<file path="config.mk">
export PLATFORM = ihp-sg13g2
export DESIGN_NAME = uart_tx_config_flat
export DESIGN_NICKNAME = d
export VERILOG_FILES = /design/src/rtl/uart_tx_config_if.sv /design/src/rtl/uart_tx_config.sv /design/src/flat_wrapper.sv
export SDC_FILE = /design/constraint.sdc
export NUM_CORES = 1
export LEC_CHECK = 0
export BUFFER_PORTS_ARGS = -buffer_cell sg13g2_buf_2
export CORE_ASPECT_RATIO = 1.4
export CORE_UTILIZATION = 45
export DETAILED_ROUTE_END_ITERATION = 7
export PLACE_DENSITY = 0.62
export REMOVE_ABC_BUFFERS = 1
export SLEW_MARGIN = 10
export SYNTH_ARGS = -nofsm -noshare
export SYNTH_HDL_FRONTEND = slang
export SYNTH_SLANG_ARGS = --single-unit
export TNS_END_PERCENT = 5
</file>
<file path="constraint.sdc">
create_clock -name clock -period 1.6 [get_ports clock]
set_input_delay 0.24 -clock clock [delete_from_list [all_inputs] [get_ports clock]]
set_output_delay 0.24 -clock clock [all_outputs]
set_load 0.03 [all_outputs]
</file>
<file path="src/rtl/uart_tx_config_if.sv">
// Handshake and line bundle between the response formatter (master) and the
// configurable UART transmitter (slave).
interface uart_tx_config_if #(
  parameter int DATA_BITS = 8
);
  logic                 has_data;
  logic [DATA_BITS-1:0] data_to_send;
  logic                 ready;
  logic                 sending_bit;
  logic                 is_transmitting;
  logic                 transmission_done;

  modport master (
    output has_data,
    output data_to_send,
    input  ready,
    input  sending_bit,
    input  is_transmitting,
    input  transmission_done
  );

  modport slave (
    input  has_data,
    input  data_to_send,
    output ready,
    output sending_bit,
    output is_transmitting,
    output transmission_done
  );
endinterface

</file>
<file path="src/rtl/uart_tx_config.sv">
// Configurable UART transmitter: 5..9 data bits (LSB first), none/odd/even
// parity, 1 or 2 stop bits. Frame is latched on the accept edge, every bit is
// held CLOCKS_PER_BIT cycles, and completion raises a one-cycle done pulse.
module uart_tx_config #(
  parameter int CLOCKS_PER_BIT = 87,
  parameter int DATA_BITS      = 8,
  parameter int PARITY_MODE    = 0,
  parameter int STOP_BITS      = 1
) (
  input  logic            clock,
  input  logic            reset,
  uart_tx_config_if.slave bus
);

  localparam int BAUD_W = (CLOCKS_PER_BIT > 1) ? $clog2(CLOCKS_PER_BIT) : 1;
  localparam logic [BAUD_W-1:0] BAUD_LAST = BAUD_W'(CLOCKS_PER_BIT - 1);
  localparam logic [3:0]        DATA_LAST = 4'(DATA_BITS - 1);
  localparam logic [3:0]        STOP_LAST = 4'(STOP_BITS - 1);

  localparam logic [2:0] S_IDLE   = 3'd0;
  localparam logic [2:0] S_START  = 3'd1;
  localparam logic [2:0] S_DATA   = 3'd2;
  localparam logic [2:0] S_PARITY = 3'd3;
  localparam logic [2:0] S_STOP   = 3'd4;

  // Reject illegal frame formats at elaboration instead of truncating them.
  generate
    if (CLOCKS_PER_BIT < 2 || CLOCKS_PER_BIT > 65535) begin : g_bad_cpb
      $error("uart_tx_config: CLOCKS_PER_BIT must be 2..65535");
    end
    if (DATA_BITS < 5 || DATA_BITS > 9) begin : g_bad_data_bits
      $error("uart_tx_config: DATA_BITS must be 5..9");
    end
    if (PARITY_MODE < 0 || PARITY_MODE > 2) begin : g_bad_parity
      $error("uart_tx_config: PARITY_MODE must be 0, 1 or 2");
    end
    if (STOP_BITS < 1 || STOP_BITS > 2) begin : g_bad_stop_bits
      $error("uart_tx_config: STOP_BITS must be 1 or 2");
    end
  endgenerate

  logic [2:0]           r_state;
  logic [BAUD_W-1:0]    r_baud;
  logic [3:0]           r_bit_cnt;
  logic [DATA_BITS-1:0] r_shift;
  logic                 r_parity;
  logic                 r_line;
  logic                 r_ready;
  logic                 r_busy;
  logic                 r_done;

  logic w_bit_end;
  logic w_parity_calc;

  // A bit period ends on the last baud count of any non-idle state.
  assign w_bit_end = (r_state != S_IDLE) && (r_baud == BAUD_LAST);

  // Even parity is the XOR of the payload; odd parity is its inverse.
  assign w_parity_calc = (PARITY_MODE == 1) ? ~(^bus.data_to_send) : (^bus.data_to_send);

  assign bus.ready             = r_ready;
  assign bus.sending_bit       = r_line;
  assign bus.is_transmitting   = r_busy;
  assign bus.transmission_done = r_done;

  // Baud counter: idles at zero, counts through each bit and wraps at its end.
  always_ff @(posedge clock or posedge reset) begin
    if (reset) begin
      r_baud <= '0;
    end else if (r_state == S_IDLE || w_bit_end) begin
      r_baud <= '0;
    end else begin
      r_baud <= r_baud + 1'b1;
    end
  end

  // Frame sequencer: accept, then start/data/parity/stop with registered outputs.
  always_ff @(posedge clock or posedge reset) begin
    if (reset) begin
      r_state   <= S_IDLE;
      r_bit_cnt <= '0;
      r_shift   <= '0;
      r_parity  <= 1'b0;
      r_line    <= 1'b1;
      r_ready   <= 1'b1;
      r_busy    <= 1'b0;
      r_done    <= 1'b0;
    end else begin
      r_done <= 1'b0;
      case (r_state)
        S_IDLE: begin
          if (bus.has_data) begin
            r_shift   <= bus.data_to_send;
            r_parity  <= w_parity_calc;
            r_bit_cnt <= '0;
            r_state   <= S_START;
            r_line    <= 1'b0;
            r_ready   <= 1'b0;
            r_busy    <= 1'b1;
          end
        end
        S_START: begin
          if (w_bit_end) begin
            r_state   <= S_DATA;
            r_line    <= r_shift[0];
            r_bit_cnt <= '0;
          end
        end
        S_DATA: begin
          if (w_bit_end) begin
            if (r_bit_cnt == DATA_LAST) begin
              r_bit_cnt <= '0;
              if (PARITY_MODE != 0) begin
                r_state <= S_PARITY;
                r_line  <= r_parity;
              end else begin
                r_state <= S_STOP;
                r_line  <= 1'b1;
              end
            end else begin
              // Shift the next payload bit into position 0 and put it on the line.
              r_bit_cnt <= r_bit_cnt + 1'b1;
              r_shift   <= r_shift >> 1;
              r_line    <= r_shift[1];
            end
          end
        end
        S_PARITY: begin
          if (w_bit_end) begin
            r_state   <= S_STOP;
            r_line    <= 1'b1;
            r_bit_cnt <= '0;
          end
        end
        S_STOP: begin
          if (w_bit_end) begin
            if (r_bit_cnt == STOP_LAST) begin
              r_state   <= S_IDLE;
              r_bit_cnt <= '0;
              r_ready   <= 1'b1;
              r_busy    <= 1'b0;
              r_done    <= 1'b1;
            end else begin
              r_bit_cnt <= r_bit_cnt + 1'b1;
            end
          end
        end
        default: begin
          r_state   <= S_IDLE;
          r_bit_cnt <= '0;
          r_line    <= 1'b1;
          r_ready   <= 1'b1;
          r_busy    <= 1'b0;
        end
      endcase
    end
  end

endmodule

</file>
<file path="src/flat_wrapper.sv">
// flat-port wrapper written by rule: the top's interface ports become plain ports
module uart_tx_config_flat 
#(
  parameter int CLOCKS_PER_BIT = 87,
  parameter int DATA_BITS      = 8,
  parameter int PARITY_MODE    = 0,
  parameter int STOP_BITS      = 1
)
  (clock, reset, bus_has_data, bus_data_to_send, bus_ready, bus_sending_bit, bus_is_transmitting, bus_transmission_done);
  uart_tx_config_if #(.DATA_BITS(DATA_BITS)) bus_i ();
  input  logic clock;
  input  logic reset;
  input wire logic [$bits(bus_i.has_data)-1:0] bus_has_data;
  input wire logic [$bits(bus_i.data_to_send)-1:0] bus_data_to_send;
  output wire logic [$bits(bus_i.ready)-1:0] bus_ready;
  output wire logic [$bits(bus_i.sending_bit)-1:0] bus_sending_bit;
  output wire logic [$bits(bus_i.is_transmitting)-1:0] bus_is_transmitting;
  output wire logic [$bits(bus_i.transmission_done)-1:0] bus_transmission_done;
  assign bus_i.has_data = bus_has_data;
  assign bus_i.data_to_send = bus_data_to_send;
  assign bus_ready = bus_i.ready;
  assign bus_sending_bit = bus_i.sending_bit;
  assign bus_is_transmitting = bus_i.is_transmitting;
  assign bus_transmission_done = bus_i.transmission_done;
  uart_tx_config #(.CLOCKS_PER_BIT(CLOCKS_PER_BIT), .DATA_BITS(DATA_BITS), .PARITY_MODE(PARITY_MODE), .STOP_BITS(STOP_BITS)) u_core (.clock(clock), .reset(reset), .bus(bus_i));
endmodule
</file>
# Word-level counts from Yosys, hierarchy flattened
# Index checks and enable logic that the tools add are counted.
# word_totals
output_inout_bits,4
input_bits,11
reg_bits,26
wordCells,76
latch_bits,0
mem_bits_rw,0
memories,0
romBits,0
# classes
n_reduce_logical,13
n_eq_ne,15
n_shift,0
n_bitwise,2
mul,0
n_mux,36
order_cmp,0
n_div,0
n_addsub,2
# ops
operator,count
$mux 4,6
$mux 8,3
$mux 3,7
$pmux 4 s4,1
$pmux 8 s2,1
$pmux 3 s5,1
$ne 2x1->1 const B,7
$mux 1,13
$reduce_and 4->1,3
$add 7x1->7 const B,1
$eq 7x7->1 const B,1
$mux 7,1
$reduce_and 7->1,1
$eq 3x2->1 const B,2
$pmux 1 s3,2
$pmux 1 s5,1
$reduce_and 5->1,1
$add 4x1->4 const B,1
$eq 4x3->1 const B,1
$logic_not 4->1,1
$ne 2x2->1 const B,2
$eq 3x1->1 const B,1
$eq 3x3->1 const B,1
$logic_not 3->1,1
7 further kinds,8

# Logic depth before layout (Yosys ltp)
# Gate-level depths: netlist of run 1.
# depth
depth_word,4
mapped_depth,8
ltp_nobuf,5

# Worst setup path after synthesis of run 1
# OpenSTA, ideal clock, no wires.
# synth_timing
path_kind,register -> register
from,register u_core.r_baud[0]
to,register u_core.r_shift[6]
arrival_time_ps,939
setup_slack_ps,540
t_required_ps,1478
stages_incl_launch_ff,6
synth_period_minus_slack_ps,1060
n_path_buf,1
setup_time_ps,122
path_cell_list,dfrbpq_1 -> nand2b_2 -> nor4_2 -> a21o_1 -> buf_8 -> mux2_1
# synth_via
elab_chain_len,4
# synth_lines
element,line,text
from (decl),uart_tx_config.sv:43,logic [BAUD_W-1:0] r_baud;
from (signal assigned),uart_tx_config.sv:73,r_baud <= r_baud + 1'b1;
$eq 7x7->1,uart_tx_config.sv:56,assign w_bit_end = (r_state != S_IDLE) && (r_baud == BAUD_LAST);
$logic_and 1x1->1,uart_tx_config.sv:56,
$ne 2x1->1 (no source line),n/a,
$reduce_and 4->1 (no source line),n/a,
to (signal assigned),uart_tx_config.sv:93,r_shift <= bus.data_to_send;
to (signal assigned),uart_tx_config.sv:123,r_shift <= r_shift >> 1;
to (decl),uart_tx_config.sv:45,logic [DATA_BITS-1:0] r_shift;
# No other way between the ends.
# A chain may end at the register's enable or synchronous reset.

# Worst setup path in the final report of run 1
# layout_timing
from,register u_core.r_state[0]
to,register u_core.r_shift[6]
# layout_via
elab_chain_len,4
word_cells_on_any_way,10
cone_classes,4 x eq/ne; 1 x mux; 5 x reduce/logical
# layout_lines
element,line,text
from (decl),uart_tx_config.sv:42,logic [2:0] r_state;
from (signal assigned),uart_tx_config.sv:80,r_state <= S_IDLE;
from (signal assigned),uart_tx_config.sv:96,r_state <= S_START;
from (signal assigned),uart_tx_config.sv:104,r_state <= S_DATA;
$reduce_bool 3->1,uart_tx_config.sv:56,
$logic_and 1x1->1,uart_tx_config.sv:56,
$ne 2x1->1 (no source line),n/a,
$reduce_and 4->1 (no source line),n/a,
# Parallel ways exist; a longest one is shown, timed or not.

==> metrics, run 1 <==
root buf cell=buf_4; Metal2 WL=between 2 and 2.5 mm; Clock Latency Late Sink=~0.19 ns; RR Startpoint=u_core.r_state[0]; final-stage net count=180; WS Path Type=flip-flop to flip-flop; Ant. Diodes=0; die area=around 12000 sq um; Final Slew Violations=0; busiest grt layer=Metal2; drt first pass iters=4; Starting DRT DRC Count=a little over 80; WP buf/inv=0; Initial Util=between 40% and 50%; sequential share of the synthesized area=between 40% and 50%; flop-to-flop setup slack=0.35 ns; min-delay src=bus_data_to_send[7]; Setup Buffers After CTS=0; CP delay by family, top=simple AND/OR/NAND/NOR gates; Final Cycle Share=between 70% and 80%; WL final=4.003 mm; chip width=98.66 um; Tmin final=1.251 ns; clock slew at reported path FFs=approximately 0.05 ns; routability congestion estimate=~0.47; core footprint=roughly 5500 sq um; io pins=15; row count=23; Crit. Startpoint=u_core.r_state[0]; CP cell instances=nor2_2 -> nand2_1 -> nor2_1 -> a21o_1 -> mux2_1; Die Y=between 100 and 150 um; initial antenna violation count=0; total CTS buffers=5; fraction of layout cells with a size suffix above 1=between 10% and 20%; gr usage total=roughly 5%; CP Max Fanout=8; CTS max path bufs=2; fmax=around 800 MHz; DR vias/cell=6.379; Synth Register Bits=26; Synth cell types=32; Slew headroom=89.35%; max cap viols=0; drc violations=0; Metal4 Usage GRT=0%; Cell Area, Synth=2553 sq um; commonest non-fill, non-tap cell in the layout=dfrbpq_1; Cells after Synth=~150; Place WS=0.3526 ns; max-fanout violation count=0; final hold viol count=0; H-tree levels=2; critical path's slowest cell=a21o_1; CP max stage delay=0.26 ns; startpoint types=flip-flop; RSZ-0062 raised after global routing=no; VDD IR max=2412 uV; Wirelength per Cell=23.69 um; Avg Inst Size Synth=between 15 and 20 sq um; Setup-failing EPs final=0; Final HPWL DP=3.107 mm; outcome=completed; Worst Clk Skew=~0.0038 ns; Detail Route Metal4 WL=between 100 and 150 um; CP endpoint kind=flip-flop; worst-margin pin slew=0.2670 ns; synthesis-to-layout area growth=7.179%; ANT nets after route=0; Tapcells=0; Metal3 GRT Util=about 7.2%; Layout Cells excl Fill=roughly 170; clk sink count=26; CP arrival=1.33 ns; Most used DFF post-synth=dfrbpq_1; Final Worst Setup Slack=around 0.35 ns; setup_tns=0 ns; number of global-route vias before repair=~1.1k; DR WL Metal3=about 1.6 mm; Hold Crit Class=primary input to flip-flop; Leakage=approximately 180 nW; Metal2 Usage GRT=between 10% and 20%; critical path required time=1.68 ns; grt total ovfl=0; commonest cells after routing, fill and taps aside=dfrbpq_1 (26), mux2_1 (14), buf_2 (14); Yosys warning total=1; PostCTS Resize Cnt=0; CTS tree=done; cts hold-fix bufs=0; global-route wire length before repair=roughly 6.7 mm; placed cell count=162; Pwr Density=about 600 nW/um^2; pin count of the biggest net entering global routing=9; Port Buffers=14; Vias=approximately 1.1k
-- per-stage QoR --
stage / util, % / power, mW / hold WS (ns) / cell area, sq um
floorplan: - / 1.339 / 0.2690 / 2446
global placement: 48.16 / 1.405 / 0.2844 / 2653
detailed placement: 48.16 / 1.415 / 0.2895 / 2653
CTS: 49.67 / 1.672 / 0.2050 / 2736
global route: 49.67 / 1.739 / 0.2114 / 2736
finish: 49.67 / 1.656 / 0.2110 / 2736
-- path summary, 6_finish.rpt --
kind / endpoint / cells past startpoint
setup / recovery: u_core.r_shift[6] / 5
hold / removal: u_core.r_shift[7] / 3
setup reg to reg: u_core.r_shift[6] / 5
hold reg to reg: u_core.bus.sending_bit / 2
max in group asynchronous: u_core.r_baud[6] / 3
min in group asynchronous: u_core.r_shift[4] / 2
-- cells in the mapped netlist, types with 7 or more instances --
cell	instances	area, sq um
dfrbpq_1	26	1274
mux2_1	14	254.0
nor2_1	12	87.09
o21ai_1	11	99.79
a21oi_1	10	90.72
nand2_1	10	72.58
inv_1	8	43.55
nand3_1	8	72.58
nand2b_1	7	63.50
-- metal layers --
| layer | up-vias | part of all wire [%] |
|---|---|---|
| Metal3 | 26 | 39 |
| Metal1 | 571 | - |
| Metal2 | 481 | 59 |
| Metal5 | - | 0 |
| Metal4 | 0 | 2.6 |
-- power breakdown --
part	internal, mW	switching (mW)
registers	1.09	0.0810
clock network	0.119	0.135
logic	0.121	0.109
-- flip-flops by register name, indices dropped and copies added, names as in the netlist --
name and cells:
u_core.bus.ready 1, u_core.r_shift 8, u_core.r_baud 7, u_core.r_bit_cnt 4
u_core.r_state 3, u_core.bus.transmission_done 1, u_core.bus.sending_bit 1, u_core.bus.is_transmitting 1
-- tightest hold or removal path, cell delays in order --
cell,delay (ns)
buf_2,0.06
nand3_1,0.03
o21ai_1,0.04
-- cells by family after synthesis --
kind of cell / synth area share [%]
flip-flops: 49.89
AO/OA/AOI/OAI: 10.52
multiplexers: 9.950
AND/OR/NAND/NOR: 20.90
buffers and inverters: 5.899
XOR/XNOR: 2.843
-- area by class of cell --
cell class,count,area [sq um]
clock inverters,2,10.89
repair buffers,25,206.8
fillers,344,2772
flip-flops and latches,26,1274
inverters,8,43.55
clock buffers,5,72.58
multi-input cells,103,1129
Power figures use the tool's default switching activity.
==> inputs of run 2 (changes only) <==
==> constraint.sdc (replaced) <==
create_clock -name clock -period 1.3 [get_ports clock]
set_input_delay 0.195 -clock clock [delete_from_list [all_inputs] [get_ports clock]]
set_output_delay 0.195 -clock clock [all_outputs]
set_load 0.03 [all_outputs]
==> run 2 against run 1 <==
Net effect:
- sequential power is 23% higher
- final cell count is 3.6% higher
- sequential cell count stayed put
- via count is 2.4% higher
- combinational power is 26% higher
- highest routed layer unchanged
- largest cell class unchanged
- routed wire length is 0.47% higher
- critical path type unchanged
- critical path depth is 1 higher
- core utilization is 0.79 points higher
- hold slack worse by 0.047 ns
- maximum frequency is 5.4% higher
- die area stayed put
==> metrics, run 2 (synthesized netlist as in run 1, its figures left out) <==
Largest Register=u_core.r_shift; Metal2 Usage GRT=13.24%; Largest register FFs=8; io pins=15; busiest grt layer=Metal2; Port Buffers=14; clock slew at reported path FFs=0.05 ns; Metal2 WL=around 2.3 mm; Tapcells=0; H-tree levels=2; routability congestion estimate=roughly 0.47; flop-to-flop setup slack=~0.11 ns; synthesis-to-layout area growth=8.884%; root buf cell=buf_4; total CTS buffers=5; Hold Crit Class=primary input to flip-flop; DR vias/cell=between 6 and 7; critical path required time=approximately 1.4 ns; Initial Util=a little under half; VDD IR max=roughly 2600 uV; worst-margin pin slew=between 0.2 and 0.3 ns; final-stage net count=about 190; gr usage total=under 10%; outcome=completed; RR Startpoint=u_core.r_baud[0]; grt total ovfl=0; Ant. Diodes=0; cts hold-fix bufs=0; commonest non-fill, non-tap cell in the layout=dfrbpq_1; WL final=around 4.0 mm; number of global-route vias before repair=approximately 1.1k; Starting DRT DRC Count=65; Final Slew Violations=0; Tmin final=about 1.2 ns; Wirelength per Cell=around 23 um; CTS tree=done; CP Max Fanout=8; Pwr Density=736.2 nW/um^2; fraction of layout cells with a size suffix above 1=13.71%; Metal4 Usage GRT=0%; DR WL Metal3=about 1.6 mm; Clock Latency Late Sink=~0.20 ns; CP endpoint kind=flip-flop; max-fanout violation count=0; startpoint types=flip-flop; Vias=around 1.1k; Worst Clk Skew=0.006937 ns; Final HPWL DP=3.066 mm; initial antenna violation count=0; Final Cycle Share=about nine tenths; global-route wire length before repair=roughly 6.7 mm; Die Y=124.1 um; pin count of the biggest net entering global routing=9; biggest registers after layout=u_core.r_shift x8, u_core.r_baud x7, u_core.r_bit_cnt x4; RSZ-0062 raised after global routing=no; Leakage=~180 nW; chip width=~100 um; clk sink count=26; Detail Route Metal4 WL=83 um; die area=12250 sq um; CP arrival=around 1.3 ns; Metal3 GRT Util=under 10%; drt first pass iters=4; fmax=842.7 MHz; WHS Endpoint=u_core.r_shift[7]; row count=23; min-delay src=bus_data_to_send[7]; final hold viol count=0; final hold slack=0.1643 ns; WS Path Type=flip-flop to flip-flop; setup_tns=0 ns; R2R Path End=u_core.bus.is_transmitting; ANT nets after route=0; Setup Buffers After CTS=0; PostCTS Resize Cnt=0; CTS max path bufs=2; drc violations=0; core footprint=~5500 sq um; Hold Path Depth=3; Fillers=321; Slew headroom=approximately nine tenths; Setup-failing EPs final=0; worst-case reg-to-reg path depth=6; commonest cells after routing, fill and taps aside=dfrbpq_1 (26), buf_1 (17), mux2_1 (14), buf_2 (14), nor2_1 (12); max cap viols=0
[run 2: changes by cell type in the layout (fill, tap and decap cells not counted)]
| cell | delta |
|---|---|
| buf_1 | +6 |
[run 2: metrics by stage]
stage                     setup slack [ns]  instances  power, mW  area (sq um)  utilization, %
after detailed placement            0.1326        168      1.743          2696           48.95
after floorplan                    0.01868        137      1.648          2446               -
after CTS                           0.1155        175      2.065          2780           50.46
after global placement              0.1378        168      1.730          2696           48.95
final                               0.1133        175      2.046          2780           50.46
after global routing              0.001443        175      2.145          2780           50.46
[run 2: final cells by class]
class	instances	area [sq um]	share of cell area (%)
Clock buffer	5	72.58	2.611
Clock inverter	2	10.89	0.3916
Timing Repair Buffer	31	250.4	9.008
Multi-Input combinational cell	103	1129	40.60
Inverter	8	43.55	1.567
Sequential cell	26	1274	45.82
[run 2: report_power, final]
part / total [mW] / internal (mW) / switching, mW
Sequential: 1.44 / 1.34 / 0.0972
Clock: 0.318 / 0.147 / 0.171
Combinational: 0.289 / 0.150 / 0.139
Total: 2.05 / 1.64 / 0.407
[run 2: how the worst max path moves through the flow]
stage / endpoint / cells past startpoint / slack [ns] / start
3_5_place_dp: u_core.bus.is_transmitting / 6 / 0.13 / u_core.r_baud[0]
6_report: u_core.bus.is_transmitting / 6 / 0.11 / u_core.r_baud[0]
5_1_grt: u_core.r_bit_cnt[3] / 6 / 0.001 / u_core.r_baud[0]
2_1_floorplan: u_core.r_shift[6] / 4 / 0.02 / u_core.r_baud[0]
4_1_cts: u_core.bus.is_transmitting / 6 / 0.12 / u_core.r_baud[0]
3_3_place_gp: u_core.bus.is_transmitting / 6 / 0.14 / u_core.r_baud[0]
[run 2: worst max-delay path: stages, from the launching register on]
cell and delay (ns):
dfrbpq_1 0.21, nand2b_2 0.14, nor4_2 0.18, buf_1 0.19, a21oi_1 0.14, nand2b_1 0.11, a21o_1 0.12
[run 2: layer usage]
layer   vias up  part of all wire, %
Metal3       14                   40
Metal2      510                   58
Metal5        -                    0
Metal1      580                    -
Metal4        0                  2.1
==> inputs of run 3 (changes only) <==
--- a/config.mk
+++ b/config.mk
@@ -9,7 +9,7 @@
 export CORE_ASPECT_RATIO = 1.4
 export CORE_UTILIZATION = 45
 export DETAILED_ROUTE_END_ITERATION = 7
-export PLACE_DENSITY = 0.62
+export PLACE_DENSITY = 0.64
 export REMOVE_ABC_BUFFERS = 1
 export SLEW_MARGIN = 10
 export SYNTH_ARGS = -nofsm -noshare
==> constraint.sdc (replaced) <==
create_clock -name clock -period 1 [get_ports clock]
set_input_delay 0.15 -clock clock [delete_from_list [all_inputs] [get_ports clock]]
set_output_delay 0.15 -clock clock [all_outputs]
set_load 0.03 [all_outputs]
==> run 3 against run 2 <==
Net effect:
- the run now ends with setup timing unresolved
- maximum frequency is 17% higher
- critical path depth did not move
- global-route usage rose by 0.22 points
- critical endpoint is now u_core.r_bit_cnt[3]
- first-iteration DRC count grew 92%
==> metrics, run 3 (synthesized netlist as in run 1, its figures left out) <==
outcome=finished, violations left; failing checks=setup timing; DR WL Metal3=roughly 1.7 mm; DR vias/cell=roughly 6; Final HPWL DP=~3.3 mm; Initial Util=between 40% and 50%; commonest cells after routing, fill and taps aside=buf_1 (28), dfrbpq_1 (26), buf_2 (19); Pwr Total=2.760 mW; critical path required time=1.08 ns; Wirelength per Cell=around 22 um; Metal2 WL=roughly 2.5 mm; WS Path Type=flip-flop to flip-flop; core footprint=roughly 5500 sq um; Vias=between 1k and 1.5k; commonest non-fill, non-tap cell in the layout=buf_1; startpoint types=flip-flop; CP cell instances=nand2b_2 -> nor4_2 -> buf_4 -> nand3_1 -> or3_1 -> nand4_1; Hold Crit Class=primary input to flip-flop; final hold viol count=0; total CTS buffers=5; io pins=15; Pwr Density=a little over 900 nW/um^2; Final Slew Violations=0; max cap viols=0; chip width=~99 um; Slew headroom=91.49%; biggest registers after layout=u_core.r_shift x8, u_core.r_baud x7, u_core.r_bit_cnt x4; Clock Latency Late Sink=about 0.20 ns; DP Area=between 2000 and 3000 sq um; root buf cell=buf_4; gr usage total=~5.3%; global-route wire length before repair=a little over 7 mm; Starting DRT DRC Count=125; drc violations=0; Largest register FFs=8; min-delay src=bus_data_to_send[7]; CTS max path bufs=2; Tmin final=between 1 and 1.5 ns; H-tree levels=2; routability congestion estimate=0.4793; worst-margin pin slew=roughly 0.21 ns; Non-Filler Cell Area, Final=~3000 sq um; grt total ovfl=0; die area=12250 sq um; number of global-route vias before repair=~1.2k; critical path's slowest cell=dfrbpq_1; VDD IR max=7262 uV; Largest Register=u_core.r_shift; final-stage net count=204; placed cell count=185; Leakage=around 170 nW; fraction of layout cells with a size suffix above 1=18.65%; flop-to-flop setup slack=-0.01 ns; row count=23; RSZ-0062 raised after global routing=yes; worst-case reg-to-reg path depth=6; max-fanout violation count=0; ANT nets after route=0; CP endpoint kind=flip-flop; R2R Path End=u_core.r_bit_cnt[3]; Hold Path Depth=3; pin count of the biggest net entering global routing=9; cts hold-fix bufs=0; initial antenna violation count=0; Detail Route Metal4 WL=approximately 130 um; Ant. Diodes=0; Worst Clk Skew=0.006592 ns; Die Y=about 120 um; Setup-failing EPs final=3; Layout Cells excl Fill=a little under 200; Port Buffers=14; drt first pass iters=4; Tapcells=0; synthesis-to-layout area growth=16.13%; CP Max Fanout=7; Final Worst Setup Slack=-0.01419 ns; CTS tree=done; WL final=approximately 4.3 mm; CP arrival=1.10 ns; Final Cycle Share=101.4%; fmax=~990 MHz; clock slew at reported path FFs=about 0.050 ns; clk sink count=26; RR Startpoint=u_core.r_baud[0]; CP max stage delay=around 0.18 ns; WHS Endpoint=u_core.r_shift[7]
run 3: cell type report:
cell class / count / area (sq um)
clock buffers: 5 / 72.58
flip-flops and latches: 26 / 1274
repair buffers: 49 / 413.7
clock inverters: 2 / 10.89
fillers: 326 / 2544
inverters: 8 / 43.55
multi-input cells: 103 / 1150
run 3: per-stage QoR:
| stage | setup WS (ns) | hold slack, ns | utilization [%] | setup TNS, ns |
|---|---|---|---|---|
| global route | -0.09341 | 0.1330 | 53.82 | -1.248 |
| CTS | -0.02790 | 0.1252 | 53.52 | -0.09257 |
| floorplan | -0.2813 | 0.2488 | - | -3.020 |
| detailed placement | -0.07401 | 0.3031 | 51.61 | -0.6126 |
| global placement | -0.02660 | 0.2948 | 51.61 | -0.1657 |
| finish | -0.01419 | 0.1250 | 53.82 | -0.02148 |
run 3: per-layer routing:
| metal | track usage, % | vias up | share of wire, % |
|---|---|---|---|
| Metal5 | 0 | - | 0 |
| Metal2 | 14.36 | 509 | 58 |
| Metal1 | - | 617 | - |
| Metal4 | 0.1941 | 0 | 3.0 |
| Metal3 | 7.261 | 31 | 39 |
run 3: what timing repair did:
action,4_1_cts,5_1_grt
setup buffers,1,0
endpoints found under the hold margin,0,0
endpoints found under the setup margin,14,26
pin swaps,6,2
resized for setup,4,4
run 3: worst max path at each step:
stage,depth (start not counted),to,startpoint
floorplan,4,u_core.r_shift[6],u_core.r_baud[0]
finish,6,u_core.r_bit_cnt[3],u_core.r_baud[0]
CTS,7,u_core.r_bit_cnt[3],u_core.r_baud[5]
detailed placement,4,u_core.r_shift[1],u_core.r_baud[0]
global route,7,u_core.r_state[1],u_core.r_baud[0]
global placement,4,u_core.r_shift[6],u_core.r_baud[0]
run 3: power breakdown:
group          internal (mW)  switching, mW  total [mW]
sequential              1.74         0.0907        1.83
clock                  0.191          0.231       0.423
combinational          0.250          0.253       0.503
total                   2.18          0.575        2.76
run 3: critical path, delay by kind of cell (launching register included):
family | cells | cell delay (ns)
buf+inv | 1 | 0.16
simple gates | 5 | 0.57
flops | 1 | 0.18
